The PDK used here is IHP SG13G2 with a modified .lib file: the timing, capacitance and power values were changed, while the .lef, .gds and wire RC files are unchanged. All results below are for the modified .lib, and differ from what the original PDK gives.

--- src/rtl/regfile_wb_arbiter_if.sv ---
// Writeback bus between the two requesters, the issue/scoreboard side and the
// register file write port of regfile_wb_arbiter.
interface regfile_wb_arbiter_if #(
  parameter int XLEN = 32
);
  logic            i_a_valid;
  logic [4:0]      i_a_rd;
  logic [XLEN-1:0] i_a_data;
  logic            o_a_ready;
  logic            i_b_valid;
  logic [4:0]      i_b_rd;
  logic [XLEN-1:0] i_b_data;
  logic            o_b_ready;
  logic            i_issue_valid;
  logic [4:0]      i_issue_rd;
  logic [31:0]     o_busy;
  logic            o_readwrite;
  logic [4:0]      o_writereg;
  logic [XLEN-1:0] o_writedata;
  logic            o_err;

  modport slave (
    input  i_a_valid, i_a_rd, i_a_data,
    input  i_b_valid, i_b_rd, i_b_data,
    input  i_issue_valid, i_issue_rd,
    output o_a_ready, o_b_ready, o_busy,
    output o_readwrite, o_writereg, o_writedata, o_err
  );

  modport master (
    output i_a_valid, i_a_rd, i_a_data,
    output i_b_valid, i_b_rd, i_b_data,
    output i_issue_valid, i_issue_rd,
    input  o_a_ready, o_b_ready, o_busy,
    input  o_readwrite, o_writereg, o_writedata, o_err
  );
endinterface

--- src/rtl/regfile_wb_arbiter.sv ---
// Two-requester writeback arbiter with a pending-destination scoreboard.
// Optional macro WB_OUTPUT_REG_EN registers the register-file write outputs.
`ifndef REG_WRITE_EN
`define REG_WRITE_EN 1'b1
`endif

module regfile_wb_arbiter #(
  parameter int MAX_WAIT = 4,
  parameter int XLEN     = 32
) (
  input  logic                 i_clock,
  input  logic                 i_reset_n,
  regfile_wb_arbiter_if.slave  bus
);

  localparam logic [3:0] MAX_WAIT_C = 4'(MAX_WAIT);
  localparam logic       WE_ON      = `REG_WRITE_EN;
  localparam logic       WE_OFF     = ~WE_ON;

  logic [3:0]      wait_cnt_q, wait_cnt_d;
  logic [31:0]     busy_q, busy_d;
  logic            err_q, err_d;
  logic            grant_a_s, grant_b_s;
  logic [4:0]      com_rd_s;
  logic [XLEN-1:0] com_data_s;
  logic            com_we_s;
  logic [31:0]     set_vec_s, clr_vec_s, busy_live_s;
  logic            err_waw_s, err_unowed_s, err_aover_s;

  // Arbitration: B wins a contested cycle only once it has waited MAX_WAIT times
  always_comb begin
    grant_a_s = 1'b0;
    grant_b_s = 1'b0;
    case ({bus.i_a_valid, bus.i_b_valid})
      2'b10: grant_a_s = 1'b1;
      2'b01: grant_b_s = 1'b1;
      2'b11: begin
        if (wait_cnt_q < MAX_WAIT_C) begin
          grant_a_s = 1'b1;
        end else begin
          grant_b_s = 1'b1;
        end
      end
      default: begin
        grant_a_s = 1'b0;
        grant_b_s = 1'b0;
      end
    endcase
  end

  // Starvation counter: counts contested cycles lost by B
  always_comb begin
    wait_cnt_d = wait_cnt_q;
    if (!bus.i_b_valid || grant_b_s) begin
      wait_cnt_d = 4'd0;
    end else if (grant_a_s && (wait_cnt_q < MAX_WAIT_C)) begin
      wait_cnt_d = wait_cnt_q + 4'd1;
    end else begin
      wait_cnt_d = wait_cnt_q;
    end
  end

  // Selected write; x0 is granted but never enables the register file
  always_comb begin
    com_rd_s   = 5'd0;
    com_data_s = '0;
    if (grant_b_s) begin
      com_rd_s   = bus.i_b_rd;
      com_data_s = bus.i_b_data;
    end else if (grant_a_s) begin
      com_rd_s   = bus.i_a_rd;
      com_data_s = bus.i_a_data;
    end else begin
      com_rd_s   = 5'd0;
      com_data_s = '0;
    end
    com_we_s = (grant_a_s || grant_b_s) && (com_rd_s != 5'd0);
  end

  assign bus.o_a_ready = i_reset_n & grant_a_s;
  assign bus.o_b_ready = i_reset_n & grant_b_s;

`ifdef WB_OUTPUT_REG_EN
  logic            wr_en_q;
  logic [4:0]      wr_rd_q;
  logic [XLEN-1:0] wr_data_q;
  logic            wb_b_q;

  // Output stage: write is presented one cycle after the handshake
  always_ff @(posedge i_clock or negedge i_reset_n) begin
    if (!i_reset_n) begin
      wr_en_q   <= 1'b0;
      wr_rd_q   <= 5'd0;
      wr_data_q <= '0;
      wb_b_q    <= 1'b0;
    end else begin
      wr_en_q   <= com_we_s;
      wr_rd_q   <= com_rd_s;
      wr_data_q <= com_data_s;
      wb_b_q    <= grant_b_s;
    end
  end

  assign bus.o_readwrite = wr_en_q ? WE_ON : WE_OFF;
  assign bus.o_writereg  = wr_rd_q;
  assign bus.o_writedata = wr_data_q;
  assign clr_vec_s = (wb_b_q && (wr_rd_q != 5'd0)) ? (32'd1 << wr_rd_q) : 32'd0;
`else
  assign bus.o_readwrite = (i_reset_n && com_we_s) ? WE_ON : WE_OFF;
  assign bus.o_writereg  = i_reset_n ? com_rd_s : 5'd0;
  assign bus.o_writedata = i_reset_n ? com_data_s : '0;
  assign clr_vec_s = (grant_b_s && (bus.i_b_rd != 5'd0)) ? (32'd1 << bus.i_b_rd) : 32'd0;
`endif

  assign set_vec_s   = (bus.i_issue_valid && (bus.i_issue_rd != 5'd0)) ?
                       (32'd1 << bus.i_issue_rd) : 32'd0;
  // A bit being cleared this cycle may be reissued without counting as WAW
  assign busy_live_s = busy_q & ~clr_vec_s;

  // Scoreboard update (set beats clear) and sticky protocol errors
  always_comb begin
    busy_d       = busy_live_s | set_vec_s;
    err_waw_s    = bus.i_issue_valid && (bus.i_issue_rd != 5'd0) && busy_live_s[bus.i_issue_rd];
    err_unowed_s = grant_b_s && (bus.i_b_rd != 5'd0) && !busy_q[bus.i_b_rd];
    err_aover_s  = grant_a_s && busy_q[bus.i_a_rd];
    err_d        = err_q | err_waw_s | err_unowed_s | err_aover_s;
  end

  // State registers
  always_ff @(posedge i_clock or negedge i_reset_n) begin
    if (!i_reset_n) begin
      wait_cnt_q <= 4'd0;
      busy_q     <= 32'd0;
      err_q      <= 1'b0;
    end else begin
      wait_cnt_q <= wait_cnt_d;
      busy_q     <= busy_d;
      err_q      <= err_d;
    end
  end

  assign bus.o_busy = busy_q;
  assign bus.o_err  = err_q;

endmodule

--- src/flat_wrapper.sv ---
// flat-port wrapper written by rule: the top's interface ports become plain ports
module regfile_wb_arbiter_flat 
#(
  parameter int MAX_WAIT = 4,
  parameter int XLEN     = 32
)
  (i_clock, i_reset_n, bus_i_a_valid, bus_i_a_rd, bus_i_a_data, bus_i_b_valid, bus_i_b_rd, bus_i_b_data, bus_i_issue_valid, bus_i_issue_rd, bus_o_a_ready, bus_o_b_ready, bus_o_busy, bus_o_readwrite, bus_o_writereg, bus_o_writedata, bus_o_err);
  regfile_wb_arbiter_if #(.XLEN(XLEN)) bus_i ();
  input  logic i_clock;
  input  logic i_reset_n;
  input wire logic [$bits(bus_i.i_a_valid)-1:0] bus_i_a_valid;
  input wire logic [$bits(bus_i.i_a_rd)-1:0] bus_i_a_rd;
  input wire logic [$bits(bus_i.i_a_data)-1:0] bus_i_a_data;
  input wire logic [$bits(bus_i.i_b_valid)-1:0] bus_i_b_valid;
  input wire logic [$bits(bus_i.i_b_rd)-1:0] bus_i_b_rd;
  input wire logic [$bits(bus_i.i_b_data)-1:0] bus_i_b_data;
  input wire logic [$bits(bus_i.i_issue_valid)-1:0] bus_i_issue_valid;
  input wire logic [$bits(bus_i.i_issue_rd)-1:0] bus_i_issue_rd;
  output wire logic [$bits(bus_i.o_a_ready)-1:0] bus_o_a_ready;
  output wire logic [$bits(bus_i.o_b_ready)-1:0] bus_o_b_ready;
  output wire logic [$bits(bus_i.o_busy)-1:0] bus_o_busy;
  output wire logic [$bits(bus_i.o_readwrite)-1:0] bus_o_readwrite;
  output wire logic [$bits(bus_i.o_writereg)-1:0] bus_o_writereg;
  output wire logic [$bits(bus_i.o_writedata)-1:0] bus_o_writedata;
  output wire logic [$bits(bus_i.o_err)-1:0] bus_o_err;
  assign bus_i.i_a_valid = bus_i_a_valid;
  assign bus_i.i_a_rd = bus_i_a_rd;
  assign bus_i.i_a_data = bus_i_a_data;
  assign bus_i.i_b_valid = bus_i_b_valid;
  assign bus_i.i_b_rd = bus_i_b_rd;
  assign bus_i.i_b_data = bus_i_b_data;
  assign bus_i.i_issue_valid = bus_i_issue_valid;
  assign bus_i.i_issue_rd = bus_i_issue_rd;
  assign bus_o_a_ready = bus_i.o_a_ready;
  assign bus_o_b_ready = bus_i.o_b_ready;
  assign bus_o_busy = bus_i.o_busy;
  assign bus_o_readwrite = bus_i.o_readwrite;
  assign bus_o_writereg = bus_i.o_writereg;
  assign bus_o_writedata = bus_i.o_writedata;
  assign bus_o_err = bus_i.o_err;
  regfile_wb_arbiter #(.MAX_WAIT(MAX_WAIT), .XLEN(XLEN)) u_core (.i_clock(i_clock), .i_reset_n(i_reset_n), .bus(bus_i));
endmodule
--- config.mk ---
export PLATFORM = ihp-sg13g2
export DESIGN_NAME = regfile_wb_arbiter_flat
export DESIGN_NICKNAME = d
export VERILOG_FILES = /design/src/rtl/regfile_wb_arbiter_if.sv /design/src/rtl/regfile_wb_arbiter.sv /design/src/flat_wrapper.sv
export SDC_FILE = /design/constraint.sdc
export NUM_CORES = 1
export LEC_CHECK = 0
export BUFFER_PORTS_ARGS = -buffer_cell sg13g2_buf_2
export CELL_PAD_IN_SITES_DETAIL_PLACEMENT = 0
export CELL_PAD_IN_SITES_GLOBAL_PLACEMENT = 1
export CORE_UTILIZATION = 40
export CTS_BUF_LIST = sg13g2_buf_8
export CTS_CLUSTER_SIZE = 4
export DETAILED_ROUTE_END_ITERATION = 8
export GPL_TIMING_DRIVEN = 0
export LIB_FILES = /design/modified/sg13g2_stdcell_typ_1p20V_25C.lib
export PLACE_DENSITY = 0.95
export SLEW_MARGIN = 15
export SYNTH_ARGS = -nofsm -noshare
export SYNTH_HDL_FRONTEND = slang
export SYNTH_SLANG_ARGS = --single-unit
--- constraint.sdc ---
create_clock -name i_clock -period 1.9 [get_ports i_clock]
set_input_delay 0.38 -clock i_clock [delete_from_list [all_inputs] [get_ports i_clock]]
set_output_delay 0.38 -clock i_clock [all_outputs]
set_load 0.005 [all_outputs]
--- ihp-sg13g2_excerpts/config.mk ---
# Excerpt of ihp-sg13g2/config.mk
# A value set with ?= is a default, which the design's own settings replace.
export DONT_USE_CELLS += \
sg13g2_lgcp_1 \
sg13g2_sighold \
sg13g2_slgcp_1 \
sg13g2_dfrbp_2
export IO_PLACER_V ?= Metal2
export IO_PLACER_H ?= Metal3
export MIN_ROUTING_LAYER    ?= Metal2
export MAX_ROUTING_LAYER    ?= Metal5
--- ihp-sg13g2_excerpts/tech.lef ---
# Excerpt of ihp-sg13g2/lef/sg13g2_tech.lef
LAYER Metal2
  TYPE ROUTING ;
  DIRECTION VERTICAL ;
  PITCH 0.48 ;
  WIDTH 0.20 ;
END Metal2
LAYER Metal3
  TYPE ROUTING ;
  DIRECTION HORIZONTAL ;
  PITCH 0.42 ;
  WIDTH 0.20 ;
END Metal3
LAYER Metal4
  TYPE ROUTING ;
  DIRECTION VERTICAL ;
  PITCH 0.48 ;
  WIDTH 0.20 ;
END Metal4
LAYER Metal5
  TYPE ROUTING ;
  DIRECTION HORIZONTAL ;
  PITCH 0.42 ;
  WIDTH 0.20 ;
END Metal5
# Excerpt of ihp-sg13g2/lef/sg13g2_stdcell.lef
SITE CoreSite
  CLASS CORE ;
  SIZE 0.48 BY 3.78 ;
END CoreSite
--- ihp-sg13g2_excerpts/setRC.tcl ---
# Excerpt of ihp-sg13g2/setRC.tcl
# kohm/um and pF/um, for estimates until the routed wires are extracted.
set_layer_rc -layer Metal2 -resistance 2.53519E-03 -capacitance 1.69121E-04
set_layer_rc -layer Metal3 -resistance 1.54329E-03 -capacitance 1.82832E-04
set_layer_rc -layer Metal4 -resistance 6.31424E-04 -capacitance 1.66454E-04
set_layer_rc -layer Metal5 -resistance 6.84051E-04 -capacitance 8.57431E-05
set_wire_rc -signal -resistance 2.07259E-03 -capacitance 1.73072E-04
set_wire_rc -clock -resistance 2.48603E-03 -capacitance 1.44812E-04
--- ihp-sg13g2_excerpts/modified/cells.lib ---
/* modified .lib: these are not the original PDK's values */
/* Excerpt of the modified library that the flow read. It holds, for a selection of cell families,
   the type with the most instances after synthesis of the first run. It also covers part of the
   worst setup path after layout of the first run. Some of that path's arcs have their delay table,
   with only the index points near the path's slews and loads. Where several tables fit an arc's
   edges, the slowest sets its delay; tables that set no delay on this path are left out. The other
   tables are samples, cut to their first index points. Everything else is left out. */
/* /design/modified/sg13g2_stdcell_typ_1p20V_25C.lib (modified) */
library (sg13g2_stdcell_typ_1p20V_25C) {
  delay_model : table_lookup;
  capacitive_load_unit (1,pf);
  leakage_power_unit : "1pW";
  time_unit : "1ns";
  voltage_unit : "1V";
  input_threshold_pct_fall : 50;
  input_threshold_pct_rise : 50;
  nom_voltage : 1.2;
  output_threshold_pct_fall : 50;
  output_threshold_pct_rise : 50;
  slew_lower_threshold_pct_fall : 20;
  slew_lower_threshold_pct_rise : 20;
  slew_upper_threshold_pct_fall : 80;
  slew_upper_threshold_pct_rise : 80;
  power_lut_template (POWER_7x7ds1) {
    variable_1 : input_transition_time;
    variable_2 : total_output_net_capacitance;
  }
  lu_table_template (TIMING_DELAY_7x7ds1) {
    variable_1 : input_net_transition;
    variable_2 : total_output_net_capacitance;
  }
  power_lut_template (passive_POWER_7x1ds1) {
    variable_1 : input_transition_time;
  }
  cell (sg13g2_a22oi_1) {
    area : 10.8486;
    cell_leakage_power : 147.197;
    pin (Y) {
      direction : "output";
      function : "!((A1*A2)+(B1*B2))";
      timing () {
        related_pin : "B1";
        timing_sense : negative_unate;
        timing_type : combinational;
        when : "(A1 * !A2)";
        cell_fall (TIMING_DELAY_7x7ds1) {
          index_1 ("0.0186, 0.0966");
          index_2 ("0.001, 0.0234, 0.039");
          values ( \
            "0.0314316, 0.106018, 0.157154", \
            "0.0520591, 0.13582, 0.187551" \
          );
        }
      }
    }
    pin (A1) {
      direction : "input";
      capacitance : 0.0026691;
      rise_capacitance : 0.00264929;
      fall_capacitance : 0.00268892;
    }
    pin (A2) {
      direction : "input";
      capacitance : 0.00266229;
      rise_capacitance : 0.00270647;
      fall_capacitance : 0.00261812;
    }
    pin (B1) {
      direction : "input";
      capacitance : 0.00261257;
      rise_capacitance : 0.00273054;
      fall_capacitance : 0.0024946;
    }
    pin (B2) {
      direction : "input";
      capacitance : 0.00259324;
      rise_capacitance : 0.00264776;
      fall_capacitance : 0.00253872;
    }
  }
  cell (sg13g2_and2_1) {
    area : 9.072;
    cell_leakage_power : 210.543;
    pin (X) {
      direction : "output";
      function : "(A*B)";
      timing () {
        related_pin : "A";
        timing_sense : positive_unate;
        timing_type : combinational;
        cell_rise (TIMING_DELAY_7x7ds1) {
          index_1 ("0.0186, 0.0966");
          index_2 ("0.001, 0.0234");
          values ( \
            "0.0643086, 0.13103", \
            "0.0955326, 0.163198" \
          );
        }
      }
    }
    pin (A) {
      direction : "input";
      capacitance : 0.00216118;
      rise_capacitance : 0.00216271;
      fall_capacitance : 0.00215963;
    }
    pin (B) {
      direction : "input";
      capacitance : 0.0021557;
      rise_capacitance : 0.00220107;
      fall_capacitance : 0.00211033;
    }
  }
  cell (sg13g2_buf_1) {
    area : 7.2576;
    cell_leakage_power : 221.737;
    pin (X) {
      direction : "output";
      function : "A";
    }
    pin (A) {
      direction : "input";
      capacitance : 0.00185598;
      rise_capacitance : 0.00188004;
      fall_capacitance : 0.00183192;
    }
  }
  cell (sg13g2_buf_4) {
    area : 14.5152;
    pin (X) {
      direction : "output";
      function : "A";
      timing () {
        related_pin : "A";
        timing_sense : positive_unate;
        timing_type : combinational;
        cell_rise (TIMING_DELAY_7x7ds1) {
          index_1 ("0.0186, 0.0966, 0.174");
          index_2 ("0.001, 0.0936");
          values ( \
            "0.0666109, 0.137684", \
            "0.105808, 0.177993", \
            "0.133545, 0.208054" \
          );
        }
      }
    }
    pin (A) {
      direction : "input";
      capacitance : 0.00303576;
      rise_capacitance : 0.00316454;
      fall_capacitance : 0.00290699;
    }
  }
  cell (sg13g2_dfrbpq_1) {
    area : 48.9888;
    cell_leakage_power : 735.143;
    pin (Q) {
      direction : "output";
      function : "IQ";
      timing () {
        related_pin : "CLK";
        timing_sense : non_unate;
        timing_type : rising_edge;
        cell_rise (TIMING_DELAY_7x7ds1) {
          index_1 ("0.0186, 0.0966");
          index_2 ("0.001, 0.0234, 0.039");
          values ( \
            "0.110982, 0.157305, 0.188059", \
            "0.137657, 0.184388, 0.215225" \
          );
        }
      }
    }
    pin (CLK) {
      direction : "input";
      capacitance : 0.00221574;
      rise_capacitance : 0.00237548;
      fall_capacitance : 0.00202938;
      internal_power () {
        rise_power (passive_POWER_7x1ds1) {
          index_1 ("0.0186, 0.0966");
          values ( \
            "0.00983165, 0.00948784" \
          );
        }
      }
    }
    pin (D) {
      direction : "input";
      capacitance : 0.0011357;
      rise_capacitance : 0.00112762;
      fall_capacitance : 0.00114378;
    }
    pin (RESET_B) {
      direction : "input";
      capacitance : 0.00406933;
      rise_capacitance : 0.00407727;
      fall_capacitance : 0.0040627;
    }
    ff (IQ,IQN) {
      clear : "RESET_B'";
      clocked_on : "CLK";
      next_state : "D";
    }
  }
  cell (sg13g2_inv_1) {
    area : 5.4432;
    cell_leakage_power : 75.6038;
    pin (Y) {
      direction : "output";
      function : "!(A)";
      timing () {
        related_pin : "A";
        timing_sense : negative_unate;
        timing_type : combinational;
        cell_rise (TIMING_DELAY_7x7ds1) {
          index_1 ("0.0186, 0.0966");
          index_2 ("0.001, 0.0234");
          values ( \
            "0.0129558, 0.053485", \
            "0.025095, 0.0802488" \
          );
        }
      }
    }
    pin (A) {
      direction : "input";
      capacitance : 0.00223661;
      rise_capacitance : 0.00227698;
      fall_capacitance : 0.00219625;
    }
  }
  cell (sg13g2_mux4_1) {
    area : 38.1024;
    cell_leakage_power : 1032.24;
    pin (X) {
      direction : "output";
      function : "(A0*(!S0*!S1))+(A1*(S0*!S1))+(A2*(!S0*S1))+(A3*(S0*S1))";
      timing () {
        related_pin : "A0";
        timing_sense : positive_unate;
        timing_type : combinational;
        cell_rise (TIMING_DELAY_7x7ds1) {
          index_1 ("0.0186, 0.0966");
          index_2 ("0.001, 0.0234, 0.039");
          values ( \
            "0.10312, 0.162881, 0.196606", \
            "0.127834, 0.187697, 0.221435" \
          );
        }
      }
      internal_power () {
        related_pin : "S1";
        rise_power (POWER_7x7ds1) {
          index_1 ("0.0186, 0.0966, 0.174");
          index_2 ("0.001, 0.0234, 0.039");
          values ( \
            "0.00438752, 0.00456405, 0.00459101", \
            "0.00456062, 0.00477444, 0.00478848", \
            "0.00472107, 0.00488279, 0.00492527" \
          );
        }
      }
    }
    pin (A0) {
      direction : "input";
      capacitance : 0.00217027;
      rise_capacitance : 0.00220419;
      fall_capacitance : 0.00213636;
    }
    pin (A1) {
      direction : "input";
      capacitance : 0.0021526;
      rise_capacitance : 0.00218443;
      fall_capacitance : 0.00212077;
    }
    pin (A2) {
      direction : "input";
      capacitance : 0.00216922;
      rise_capacitance : 0.00220178;
      fall_capacitance : 0.00213665;
    }
    pin (A3) {
      direction : "input";
      capacitance : 0.00221739;
      rise_capacitance : 0.00224904;
      fall_capacitance : 0.00218573;
    }
    pin (S0) {
      direction : "input";
      capacitance : 0.00643405;
      rise_capacitance : 0.00766791;
      fall_capacitance : 0.00520018;
    }
    pin (S1) {
      direction : "input";
      capacitance : 0.00391408;
      rise_capacitance : 0.00395717;
      fall_capacitance : 0.00387098;
    }
  }
  cell (sg13g2_nand2_1) {
    area : 7.2576;
    cell_leakage_power : 128.368;
    pin (Y) {
      direction : "output";
      function : "!(A*B)";
      timing () {
        related_pin : "B";
        timing_sense : negative_unate;
        timing_type : combinational;
        cell_fall (TIMING_DELAY_7x7ds1) {
          index_1 ("0.0186, 0.0966");
          index_2 ("0.001, 0.0234");
          values ( \
            "0.0266463, 0.097413", \
            "0.0453677, 0.125446" \
          );
        }
      }
    }
    pin (A) {
      direction : "input";
      capacitance : 0.0026262;
      rise_capacitance : 0.00266415;
      fall_capacitance : 0.00258824;
    }
    pin (B) {
      direction : "input";
      capacitance : 0.00271009;
      rise_capacitance : 0.00281739;
      fall_capacitance : 0.00260278;
    }
  }
  cell (sg13g2_nand2_2) {
    area : 10.8864;
    pin (Y) {
      direction : "output";
      function : "!(A*B)";
      timing () {
        related_pin : "B";
        timing_sense : negative_unate;
        timing_type : combinational;
        cell_rise (TIMING_DELAY_7x7ds1) {
          index_1 ("0.0186, 0.0966");
          index_2 ("0.001, 0.0468");
          values ( \
            "0.0187057, 0.0686468", \
            "0.0370673, 0.101463" \
          );
        }
      }
    }
    pin (A) {
      direction : "input";
      capacitance : 0.00508837;
      rise_capacitance : 0.00517264;
      fall_capacitance : 0.00500412;
    }
    pin (B) {
      direction : "input";
      capacitance : 0.00519895;
      rise_capacitance : 0.0054166;
      fall_capacitance : 0.00498129;
    }
  }
  cell (sg13g2_nor2_2) {
    area : 10.8864;
    pin (Y) {
      direction : "output";
      function : "!(A+B)";
      timing () {
        related_pin : "A";
        timing_sense : negative_unate;
        timing_type : combinational;
        cell_rise (TIMING_DELAY_7x7ds1) {
          index_1 ("0.0186, 0.0966");
          index_2 ("0.0234, 0.039");
          values ( \
            "0.101955, 0.145498", \
            "0.131422, 0.175729" \
          );
        }
      }
    }
    pin (A) {
      direction : "input";
      capacitance : 0.00626759;
      rise_capacitance : 0.00621821;
      fall_capacitance : 0.00631696;
    }
    pin (B) {
      direction : "input";
      capacitance : 0.00605267;
      rise_capacitance : 0.00621121;
      fall_capacitance : 0.00589411;
    }
  }
  cell (sg13g2_nor3_1) {
    area : 9.072;
    cell_leakage_power : 218.693;
    pin (Y) {
      direction : "output";
      function : "!(A+B+C)";
    }
    pin (A) {
      direction : "input";
      capacitance : 0.00325186;
      rise_capacitance : 0.00320774;
      fall_capacitance : 0.00329597;
    }
    pin (B) {
      direction : "input";
      capacitance : 0.00326404;
      rise_capacitance : 0.00325366;
      fall_capacitance : 0.00327443;
    }
    pin (C) {
      direction : "input";
      capacitance : 0.00313066;
      rise_capacitance : 0.00321427;
      fall_capacitance : 0.00304705;
    }
  }
  cell (sg13g2_o21ai_1) {
    area : 9.072;
    cell_leakage_power : 248.214;
    pin (Y) {
      direction : "output";
      function : "!((A1+A2)*B1)";
      timing () {
        related_pin : "A1";
        timing_sense : negative_unate;
        timing_type : combinational;
        cell_rise (TIMING_DELAY_7x7ds1) {
          index_1 ("0.0186, 0.0966");
          index_2 ("0.001, 0.0234, 0.039");
          values ( \
            "0.0387681, 0.129704, 0.191971", \
            "0.055302, 0.148499, 0.21093" \
          );
        }
      }
      internal_power () {
        related_pin : "B1";
        rise_power (POWER_7x7ds1) {
          index_1 ("0.0186, 0.0966, 0.174");
          index_2 ("0.001, 0.0234, 0.039");
          values ( \
            "0.00162257, 0.00211461, 0.00210731", \
            "0.00147563, 0.00188848, 0.00192582", \
            "0.00161769, 0.00174989, 0.00188053" \
          );
        }
      }
    }
    pin (A1) {
      direction : "input";
      capacitance : 0.00316926;
      rise_capacitance : 0.00325633;
      fall_capacitance : 0.00308218;
    }
    pin (A2) {
      direction : "input";
      capacitance : 0.00314016;
      rise_capacitance : 0.00331589;
      fall_capacitance : 0.00296444;
    }
    pin (B1) {
      direction : "input";
      capacitance : 0.00301705;
      rise_capacitance : 0.00310164;
      fall_capacitance : 0.00293246;
    }
  }
  cell (sg13g2_or4_1) {
    area : 14.5152;
    cell_leakage_power : 244.495;
    pin (X) {
      direction : "output";
      function : "(A+B+C+D)";
      timing () {
        related_pin : "A";
        timing_sense : positive_unate;
        timing_type : combinational;
        cell_rise (TIMING_DELAY_7x7ds1) {
          index_1 ("0.0186, 0.0966");
          index_2 ("0.001, 0.0234");
          values ( \
            "0.056742, 0.11524", \
            "0.0929292, 0.151299" \
          );
        }
      }
    }
    pin (A) {
      direction : "input";
      capacitance : 0.00196677;
      rise_capacitance : 0.00197678;
      fall_capacitance : 0.00195676;
    }
    pin (B) {
      direction : "input";
      capacitance : 0.00189783;
      rise_capacitance : 0.00192451;
      fall_capacitance : 0.00187117;
    }
    pin (C) {
      direction : "input";
      capacitance : 0.00187294;
      rise_capacitance : 0.00191168;
      fall_capacitance : 0.0018342;
    }
    pin (D) {
      direction : "input";
      capacitance : 0.00181054;
      rise_capacitance : 0.00188979;
      fall_capacitance : 0.00173129;
    }
  }
  cell (sg13g2_tielo) {
    area : 7.2576;
    cell_leakage_power : 95.4492;
    pin (L_LO) {
      direction : "output";
      function : "0";
    }
  }
  cell (sg13g2_xnor2_1) {
    area : 14.5152;
    cell_leakage_power : 292.15;
    pin (Y) {
      direction : "output";
      function : "!(A^B)";
      timing () {
        related_pin : "A";
        timing_sense : non_unate;
        timing_type : combinational;
        cell_rise (TIMING_DELAY_7x7ds1) {
          index_1 ("0.0186, 0.0966, 0.174");
          index_2 ("0.001, 0.0234, 0.039");
          values ( \
            "0.0435169, 0.149132, 0.221078", \
            "0.0655502, 0.174866, 0.247103", \
            "0.0792378, 0.197094, 0.269954" \
          );
        }
      }
    }
    pin (A) {
      direction : "input";
      capacitance : 0.00432878;
      rise_capacitance : 0.00435433;
      fall_capacitance : 0.00430322;
    }
    pin (B) {
      direction : "input";
      capacitance : 0.003918;
      rise_capacitance : 0.0039344;
      fall_capacitance : 0.0039016;
    }
  }
}
# results with the modified .lib
Yosys cells after proc, flatten, opt, wreduce, memory -nomap -nowiden

Cells that the tools add are included.

Register bits: 37
Input port bits: 84
Word-level logic and storage cells: 58
Output and inout port bits: 73

Reduce and logical (&&, ||, !) cells: 16
Equal/unequal tests: 3
Order comparisons: 4
Multiplexer cells: 21
Add/subtract/negate cells: 1
Shift operators: 2
Bitwise logic cells: 8

Operators by type and width:

| cell                                                                 | number |
|---|---|
| 32-bit 2-to-1 mux                                                    | 5 |
| 1-bit by 5-bit << shifter with 32-bit output, first input constant   | 2 |
| 32-bit bitwise AND                                                   | 1 |
| 32-bit inverter                                                      | 1 |
| 32-bit OR                                                            | 1 |
| 5-bit by 6-bit < comparator with 1-bit output, second input constant | 3 |
| 1-bit binary-select mux with 5-bit select                            | 3 |
| 5-bit 2-to-1 mux                                                     | 3 |
| 5-bit nonzero test                                                   | 3 |
| 1-bit logical AND                                                    | 8 |
| 4-bit 2-to-1 mux                                                     | 2 |
| 1-bit 2-to-1 mux                                                     | 6 |
| 4-bit by 1-bit adder with 4-bit output, second input constant        | 1 |
| 2-bit == test, second input constant                                 | 2 |
| 4-bit by 3-bit < comparator with 1-bit output, second input constant | 1 |
| 1-bit case mux with 2 select lines                                   | 2 |
| 1-bit OR                                                             | 3 |
| 1-bit bitwise AND                                                    | 2 |
| 2-bit by 1-bit == test with 1-bit output, second input constant      | 1 |
| 1-bit zero test                                                      | 2 |
| 1-bit logical OR                                                     | 2 |
| 2-bit nonzero test                                                   | 1 |

Logic depth before layout (Yosys ltp)

Gate-level depths: netlist of the first run.

Word-level depth: 13
Mapped depth: 10
Mapped depth without buffers: 7

Worst setup path before layout of the first run

OpenSTA, ideal clock, no wires.

Path type: input port to output port
Start point: input bus_i_a_valid
End point: output bus_o_writedata[22]
Path slack: 0.550 ns
Stages on the path: 9
Arrival: 0.970 ns
Path buffers: 3
Required time: 1.520 ns
Path through: buf_4 -> nand2b_1 -> buf_8 -> nand2_2 -> nand2_1 -> nor2_2 -> buf_2 -> a22oi_1 -> inv_1

Longest elaborated chain between the ends: 5
Elaborated cells on any way between the ends: 8
Classes of those cells: eq/ne: 3; mux: 5

Ends and longest elaborated chain:

| item                               | line                      | source |
|---|---|---|
| start: declaration                 | flat_wrapper.sv:11        | `input wire logic [$bits(bus_i.i_a_valid)-1:0] bus_i_a_valid;` |
| 2-bit == test                      | regfile_wb_arbiter.sv:34  | `case ({bus.i_a_valid, bus.i_b_valid})` |
| 1-bit case mux with 2 select lines | regfile_wb_arbiter.sv:34  |  |
| 32-bit 2-to-1 mux                  | regfile_wb_arbiter.sv:70  | `end else if (grant_a_s) begin` |
| 32-bit 2-to-1 mux *                | regfile_wb_arbiter.sv:67  | `if (grant_b_s) begin` |
| 32-bit 2-to-1 mux *                | regfile_wb_arbiter.sv:111 | `assign bus.o_writedata = i_reset_n ? com_data_s : '0;` |
| end: declaration                   | flat_wrapper.sv:24        | `output wire logic [$bits(bus_i.o_writedata)-1:0] bus_o_writedata;` |

Every way passes the cells marked *; elsewhere a longest branch is shown, timed or not.

Final worst setup path of the first run

Start point: input bus_i_a_valid
End point: output bus_o_writedata[6]

Same word-level chain as after synthesis.

Cells and area after synthesis of the first run, for the excerpt's cell types

Cells by type:

| cell type        | number | area (um^2) |
|---|---|---|
| o21ai_1          | 61     | 553.4 |
| inv_1            | 42     | 228.6 |
| nand2_1          | 41     | 297.6 |
| dfrbpq_1         | 35     | 1714.6 |
| a22oi_1          | 32     | 347.2 |
| buf_1            | 15     | 108.9 |
| mux4_1           | 14     | 533.4 |
| nor3_1           | 11     | 99.8 |
| and2_1           | 10     | 90.7 |
| buf_4            | 6      | 87.1 |
| nor2_2           | 3      | 32.7 |
| or4_1            | 2      | 29.0 |
| nand2_2          | 2      | 21.8 |
| xnor2_1          | 1      | 14.5 |
| tielo            | 1      | 7.3 |
| other types (20) | 141    | 1582.2 |
| all cells        | 417    | 5748.6 |

Slew, load and delay along the final worst setup path of the first run

Extracted parasitics: loads include the wires, and delays are computed at the effective capacitance, not at the whole load.

Path type: input port to output port
Input arrival: 0.3800 ns

Arcs:

| cell type | pins    | transitions  | wire delay to the input (ns) | input transition (ns) | load capacitance (pF) | arc delay (ns) |
|---|---|---|---|---|---|---|
| buf_4     | A -> X  | rise -> rise | 0.0001                       | 0.0002                | 0.0093                | 0.0636 |
| buf_2     | A -> X  | rise -> rise | 0.0001                       | 0.0243                | 0.0326                | 0.1006 |
| nand2b_1  | B -> Y  | rise -> fall | 0.0002                       | 0.0710                | 0.0074                | 0.0630 |
| buf_8     | A -> X  | fall -> fall | 0.0000                       | 0.0450                | 0.0139                | 0.0753 |
| buf_4     | A -> X  | fall -> fall | 0.0001                       | 0.0203                | 0.0514                | 0.0914 |
| nand2_2   | B -> Y  | fall -> rise | 0.0002                       | 0.0496                | 0.0335                | 0.0652 |
| nand2_1   | B -> Y  | rise -> fall | 0.0005                       | 0.0631                | 0.0142                | 0.0820 |
| nor2_2    | A -> Y  | fall -> rise | 0.0001                       | 0.0734                | 0.0235                | 0.1229 |
| buf_2     | A -> X  | rise -> rise | 0.0004                       | 0.1109                | 0.0160                | 0.1140 |
| buf_2     | A -> X  | rise -> rise | 0.0004                       | 0.0430                | 0.0338                | 0.1108 |
| a22oi_1   | B1 -> Y | rise -> fall | 0.0004                       | 0.0734                | 0.0094                | 0.0763 |
| inv_1     | A -> Y  | fall -> rise | 0.0001                       | 0.0645                | 0.0044                | 0.0274 |
| buf_2     | A -> X  | rise -> rise | 0.0000                       | 0.0214                | 0.0086                | 0.0649 |

Arrival: 1.4405 ns
Required time: 1.5200 ns
Path slack: 0.0795 ns

# results with the modified .lib
==> results of run 1 <==
[sequential cells by signal, indices dropped and copies added (netlist names)]
name / count
u_core.bus.o_err: 1
u_core.bus.o_busy: 31
u_core.wait_cnt_q: 3
[cell families after synthesis]
group / Yosys count / synth area share (%)
simple gates: 161 / 25.9
compound gates: 117 / 19.9
buf+inv: 83 / 13.2
flops: 35 / 29.8
mux: 18 / 10.5
xor+xnor: 2 / 0.505
other cells: 1 / 0.126
[layer usage]
metal | global-route usage, % | vias up
Metal4 | 0.629 | 18
Metal5 | 0 | -
Metal2 | 24.9 | 1880
Metal1 | - | 1912
Metal3 | 17.2 | 184
[stage by stage]
step / std cells / TNS [ns]
floorplan: 417 / 0
global placement: 561 / 0
detailed placement: 593 / -3.40
CTS: 607 / 0
global route: 611 / -0.0147
finish: 611 / 0
[synth_stat cells (2+ instances only)]
cell	instances	area (sq um)
nor2b_2	6	76.2
dfrbpq_1	35	1710
buf_8	8	189
buf_1	15	109
buf_2	10	90.7
nor4_2	2	43.5
and3_1	2	25.4
nand4_1	21	229
nor2_2	3	32.7
a21o_1	3	38.1
a21oi_1	18	163
nand2b_1	11	99.8
inv_1	42	229
or4_1	2	29.0
nand2_2	2	21.8
or2_1	2	18.1
a221oi_1	3	43.5
nor2_1	10	72.6
nor2b_1	6	54.4
nor4_1	2	21.8
mux2_1	4	72.6
nand3_1	29	263
a22oi_1	32	347
o21ai_1	61	553
mux4_1	14	533
buf_4	6	87.1
and2_1	10	90.7
nor3_1	11	99.8
nand2_1	41	298
[worst reg2reg max path, delay by kind of cell (launching register included)]
kind | cells | stage delay (ns)
AND/OR/NAND/NOR | 4 | 0.50
AO/OA/AOI/OAI | 3 | 0.18
flip-flops | 1 | 0.13
buffers and inverters | 4 | 0.40
[power groups by stage]
stage                     combinational [mW]  clock (mW)  sequential, mW
after floorplan                        0.296           0            1.15
after global placement                 0.523           0            1.20
after detailed placement               0.549           0            1.20
after CTS                              0.554       0.402            1.20
after global routing                   0.619       0.433            1.22
final                                  0.561       0.397            1.20
[worst max path at each step]
| stage | start | end | slack [ns] | depth (start not counted) |
|---|---|---|---|---|
| 6_report | bus_i_a_valid | bus_o_writedata[6] | 0.08 | 13 |
| 5_1_grt | bus_i_a_valid | bus_o_writedata[6] | -0.007 | 13 |
| 4_1_cts | i_reset_n | bus_o_writedata[6] | 0.01 | 11 |
| 3_5_place_dp | i_reset_n | bus_o_writedata[30] | -0.14 | 11 |
| 3_3_place_gp | i_reset_n | bus_o_writedata[22] | 0.16 | 7 |
| 2_1_floorplan | bus_i_a_valid | bus_o_writedata[22] | 0.55 | 9 |
[what timing repair did]
item,in CTS,in global routing
resized for setup,10,8
setup endpoints to repair,30,29
endpoints found under the hold margin,0,0
setup buffers,0,5
pin swaps,0,2
[cells in the final DEF (no fill, tap or decap), drive strengths merged, types with 12 or more instances in the layout]
| cell type | count |
|---|---|
| a21oi | 18 |
| a22oi | 32 |
| buf | 229 |
| dfrbpq | 35 |
| inv | 48 |
| mux4 | 14 |
| nand2 | 43 |
| nand3 | 29 |
| nand4 | 21 |
| nor2 | 13 |
| nor2b | 12 |
| o21ai | 61 |
[cell type report]
type / instances / area (sq um)
sequential: 35 / 1710
clock inverter: 5 / 27.2
inverter: 43 / 236
multi-input combinational: 298 / 3270
buffer: 40 / 521
fill: 801 / 6390
clock buffer: 9 / 212
tie: 1 / 7.26
timing repair buffer: 180 / 1620
==> results summary, run 1 <==
Once layout is complete, the utilization of the core stands at roughly 54%. Summed over all cells, the static leakage comes to 764 nW. The worst relative slew slack is 89.4%. The kind of end point of the critical path is an output port. The routed layout has 3994 vias. The initial utilization of the core area, before any placement, comes to 41.1%. The count of inserted antenna diode cells is 0. The clock reaches the later pin of the worst-skew pair after 0.15 ns. The post-synthesis cell area came out at about 0.0057 sq mm. The number of tap cells inserted is 0. For the worst setup path, the data required time is 1.52 ns.

In the routed design, unresolved DRC markers number 0. Along the worst hold path, the cell count comes to 1. The cell family contributing the most delay on the critical path is buffers and inverters.

The worst-case reg-to-reg path depth came out at 11. The delay of the slowest cell on the worst path came out at 0.12 ns. The maximum clock frequency is 549 MHz. The clock drives 35 sinks. Pin placement for this block handled 157 I/O pins. The height of the die is 155 um. The number of buffers added to fix hold violations after cts is 0.

The final-report hold violation count came out at 0. The max-fanout violation count came out at 0. The flow ran to the end, and the final reports show no timing, DRC or antenna violations. The final instance area is 0.00761 sq mm. The layout-stage area growth over the synthesis result came out at 32.4%. Among all flip-flop cells after synthesis, the most frequent one is dfrbpq_1.

The clock period could shrink to around 1.8 ns. At the pin with the least slew margin, the transition time is ~0.27 ns. The number of nets in the finished design is around 700. The detailed router finished its first iteration with 296 violations. A synthesized cell averages about 14 sq um. The number of nets in the synthesized netlist came out at 501. The row count came out at 31. The total power came out at 2.16 mW. The endpoint with the worst hold slack is u_core.wait_cnt_q[0].

The worst setup slack before clock tree synthesis came out at -0.139 ns. STA classifies the critical path startpoint as an input pin. The power density over the cells came out at 284 mW/mm^2. The internal portion of total power is 1.52 mW. Net switching is between 20% and 30% of the power. On the critical path, the stage with the largest delay is an instance of nor2_2. The clock transition at the registers of the reported paths is 0.02 ns. The share of the clock period used by the worst path is ~96%. The H-tree depth reported by CTS is 3. The number of antenna violations at the first check in global routing is 0. The number of search-and-repair iterations in the first detailed-routing pass is 5. Final hold analysis gives a worst-case slack of 0.196 ns. The die outline area came out at 0.0240 sq mm. The width of the chip is 155 um. In this run the most critical hold path is launched from u_core.wait_cnt_q[0]. The average wire per standard cell is 31.2 um. At the worst endpoint, the arrival time is 1.44 ns. The number of vias per cell came out at ~6.5.

The CTS root buffer is buf_8. Summed over all nets, the switching power comes to 0.638 mW. In this run the critical register-to-register path is captured at u_core.bus.o_err.

The aggregate global-route resource usage came out at 10.5%. The detailed-routed wire length on Metal4 is 1.09 mm. The share of total power dissipated in sequential elements is 55.6%.

For this run, the number of Yosys warnings is 1. The final weighted congestion in routability-driven placement is around 0.52. Setup slack closes at 0.0795 ns.

The residual overflow from global routing is 0. The register bit count reported by yosys is 35. The port buffer count came out at 144. The worst IR drop on VDD is 5.31 mV. The dominant cell type by count on the critical path is buf_2. The highest metal layer with signal wires is Metal5.

The post-route Metal2 wirelength is 8.66 mm. The startpoint of the most critical register-to-register path is u_core.wait_cnt_q[2]. The critical path in this run is classified as in2out. The count of unique library cells instantiated by Yosys is 35. The overall routed net length is ~19 mm. The worst hold-check path type is reg2reg. The sum of buffers and inverters on the critical path is 8. Setup violations remaining at the end of the flow were counted as 0.

The power share of the clock group is approximately 18%. The total cell area at the placement stage is 0.00729 sq mm. The worst clock skew on the final layout came out at 0.00322 ns.

The routed design uses 9.23 mm of Metal3 wire. The CTS tree is built. The max-slew violation count is 0. Traced cell by cell, the critical path runs through buf_4, buf_2, nand2b_1, buf_8, buf_4, nand2_2, nand2_1, nor2_2, buf_2, buf_2, a22oi_1, inv_1, buf_2.

Of the cells placed in the final design, the portion with a size suffix greater than 1 is 33.6%. The largest fanout on the critical path is 8. The deepest clock path buffer count came out at 2. The share of total power dissipated in combinational logic is 26.0%. The setup check on the worst reg-to-reg path leaves a slack of approximately 0.6 ns. The global-route wire length before repair is between 20 and 30 mm. The post-detailed-route count of antenna-violating nets is 0.

The share of the Yosys chip area taken by registers is 29.8%. The total core area is 0.0140 sq mm. The number of global-route vias before repair came to 3857. The number of cells produced by synthesis is 417. The HPWL reported at the end of detailed placement came out at approximately 16 mm. Across the run, the number of max-cap violations was 0. The maximum number of pins on one net before global-route repair is 9. The number of clock buffers added by TritonCTS is 9.
Note: power is estimated with default switching activity, not from simulation.
==> run 2, diff against run 1 <==
--- a/config.mk
+++ b/config.mk
@@ -14,7 +14,7 @@
 export DETAILED_ROUTE_END_ITERATION = 8
 export GPL_TIMING_DRIVEN = 0
 export LIB_FILES = /design/modified/sg13g2_stdcell_typ_1p20V_25C.lib
-export PLACE_DENSITY = 0.95
+export PLACE_DENSITY = 0.9
 export SLEW_MARGIN = 15
 export SYNTH_ARGS = -nofsm -noshare
 export SYNTH_HDL_FRONTEND = slang
# results with the modified .lib
==> results summary, run 2 (synthesized netlist as in run 1, its figures left out) <==
The max-fanout violation count was 0 (unchanged). The final-report hold violation count came to 0 (unchanged). The clock transition at the registers of the reported paths is 0.02 ns (about the same). On the critical path, the stage with the largest delay is an instance of buf_4.

The worst IR drop on VDD came out at 3.43 mV (-35%). The worst setup slack before clock tree synthesis came to -0.157 ns (-0.0176 ns). The sum of buffers and inverters on the critical path is 8 (unchanged). In this design, the largest share of critical-path delay is due to buffers and inverters. The area of the multi-input gates came to 0.00327 sq mm (unchanged).

The effective utilization at floorplan is 41.1% (unchanged). The tightest min-delay check is of the reg2reg type. The most critical setup path has its startpoint at bus_i_a_valid.

The count of inserted antenna diode cells came out at 0 (unchanged). The maximum clock frequency came out at 564 MHz (+2.7%). The total core area came out at 0.0140 sq mm (unchanged). The sum of negative setup slack is 0 ns (unchanged). The startpoint type of the worst setup path is an input pin. The leakage power figure is 756 nW (-0.97%). The number of global-route vias before repair is 3812 (-1.2%). The final weighted congestion in routability-driven placement is 0.545 (+3.8%).

The aggregate global-route resource usage came to 10.3% (-0.13 points). The port buffer count was 144 (unchanged). The share of the clock period used by the worst path came out at 93.3% (-2.5 points).

The worst hold slack after final layout was 0.196 ns (-0.0000490 ns). The delay of the slowest cell on the worst path came out at 0.11 ns (about the same). The H-tree depth reported by CTS came out at 3 (unchanged). The post-route worst setup slack is 0.127 ns (+0.0479 ns). The average wire per standard cell came out at 30.9 um (-0.83%). The number of vias per cell is 6.42 (-1.8%). The layout-stage area growth over the synthesis result came out at 32.2% (about the same). The row count came out at 31 (unchanged).

The HPWL reported at the end of detailed placement was 15.8 mm (-1.7%). In the layout the commonest cells are 163 x buf_2, 61 x o21ai_1, 47 x inv_1. The number of tap cells inserted came to 0 (unchanged). The max-slew violation count came out at 0 (unchanged).

The latest clock arrival within the worst-skew pair is 0.16 ns (about the same). The global-route wire length before repair came out at 27.5 mm (-1.9%). The cell depth of the worst min-delay path is 1 (unchanged). The total clock buffers created by CTS is 9 (unchanged).

The most critical setup path has its endpoint at bus_o_readwrite. In this run the critical register-to-register path is captured at u_core.bus.o_err. The worst path arrival time is 1.39 ns (-0.05 ns). The number of design rule violations left after detail routing is 0 (unchanged). The deepest clock path buffer count is 2 (unchanged).

The number of nets in the finished design is 691 (-0.14%). The maximum number of pins on one net before global-route repair is 9 (unchanged). The run finished with clean final reports.

The slew at the pin with the worst max-slew slack came to 0.283 ns (+0.0181 ns). The count of filler cells inserted in the layout came to 819 (+2.2%). The post-detailed-route count of antenna-violating nets is 0 (unchanged). The die outline area is 0.0240 sq mm (unchanged). The kind of end point of the critical path is an output port. The worst path required time was 1.52 ns (about the same).

The startpoint of the most critical register-to-register path is u_core.wait_cnt_q[2]. TritonCTS built the clock tree. The largest fanout on the critical path is 8 (unchanged). The critical path depth is 12 (-1).

The critical path goes through buf_4, buf_2, nand2b_1, buf_8, buf_4, buf_2, buf_4, and2_1, buf_1, a21oi_1, nor3_1, buf_2. The worst relative slew slack came out at 88.7% (-0.72 points). The number of top-level design ports came to 157 (unchanged). The setup-violating endpoint count in the final report is 0 (unchanged).

The overall routed net length was 18.9 mm (-1.0%). The critical path is of the in2out type. The height of the die is 155 um (unchanged). The number of design-rule violations left by the first detailed-router iteration came out at 332 (+12%).

The number of search-and-repair iterations in the first detailed-routing pass is 4 (-1). The number of sinks on the clock net came out at 35 (unchanged). The worst-case reg-to-reg path depth is 11 (unchanged). The fraction of layout cells with a size suffix above 1 came out at 33.6% (+0.055 points). The minimum period implied by the final worst setup slack is 1.77 ns (-0.0479 ns). The number of antenna violations at the first check in global routing came to 0 (unchanged). The via count is 3915 (-2.0%).

The total of max-cap violations came out at 0 (unchanged). Leaving out fill and tap cells, the most frequent cell in the layout is buf_2. Setup repair after global routing left no endpoint under its margin. The residual overflow from global routing came out at 0 (unchanged). The power density over the cells was 285 mW/mm^2 (+0.37%). The area used by sequential logic in the layout came out at 0.00171 sq mm (unchanged). The worst clock skew on the final layout came out at 0.00418 ns (+0.000964 ns).

The tree is rooted in a buf_8. The number of buffers added to fix hold violations after cts came to 0 (unchanged). The flip-flop count of the largest register, all copies and words added came out at 31 (unchanged). The slack of the worst reg-to-reg path is 0.65 ns (+0.04 ns). The width of the chip is 155 um (unchanged).
run 2: where the power goes:
group | internal [mW] | switching, mW | total, mW
Sequential | 1.06 | 0.143 | 1.20
Combinational | 0.251 | 0.304 | 0.554
Clock | 0.207 | 0.198 | 0.406
Total | 1.52 | 0.645 | 2.16
run 2: worst min-delay path by stage:
stage | slack [ns] | to | startpoint
global route | 0.21 | u_core.wait_cnt_q[0] | u_core.wait_cnt_q[0]
global placement | 0.19 | u_core.wait_cnt_q[0] | u_core.wait_cnt_q[0]
floorplan | 0.18 | u_core.wait_cnt_q[0] | u_core.wait_cnt_q[0]
finish | 0.20 | u_core.wait_cnt_q[0] | u_core.wait_cnt_q[0]
CTS | 0.20 | u_core.wait_cnt_q[0] | u_core.wait_cnt_q[0]
detailed placement | 0.20 | u_core.wait_cnt_q[0] | u_core.wait_cnt_q[0]
run 2: layout make-up:
type,instances,share of cell area (%)
inverters,43,3.10
clock inverters,5,0.358
plain buffers,39,6.75
flip-flops and latches,35,22.5
multi-input cells,298,43.0
tie cells,1,0.0954
repair buffers,180,21.3
clock buffers,9,2.79
run 2: stage by stage:
stage	instances	cell area, sq um	utilization, %	total power [mW]
floorplan	417	5750	-	1.44
global placement	561	7060	50.4	1.72
detailed placement	593	7290	52.0	1.75
CTS	608	7550	53.9	2.16
global route	610	7600	54.3	2.28
finish	610	7600	54.3	2.16
run 2: routing by layer:
metal | part of all wire [%] | routed length, um | vias to the layer above | global-route usage, %
Metal5 | 0 | 0 | - | 0
Metal3 | 48 | 8970 | 169 | 16.6
Metal2 | 47 | 8860 | 1833 | 24.9
Metal4 | 5.5 | 1040 | 2 | 0.838
Metal1 | - | - | 1911 | -
run 2: timing repair:
action,CTS,global route
pin swaps,0,1
resized for setup,8,10
setup buffers,1,3
endpoints found under the hold margin,0,0
endpoints found under the setup margin,30,30
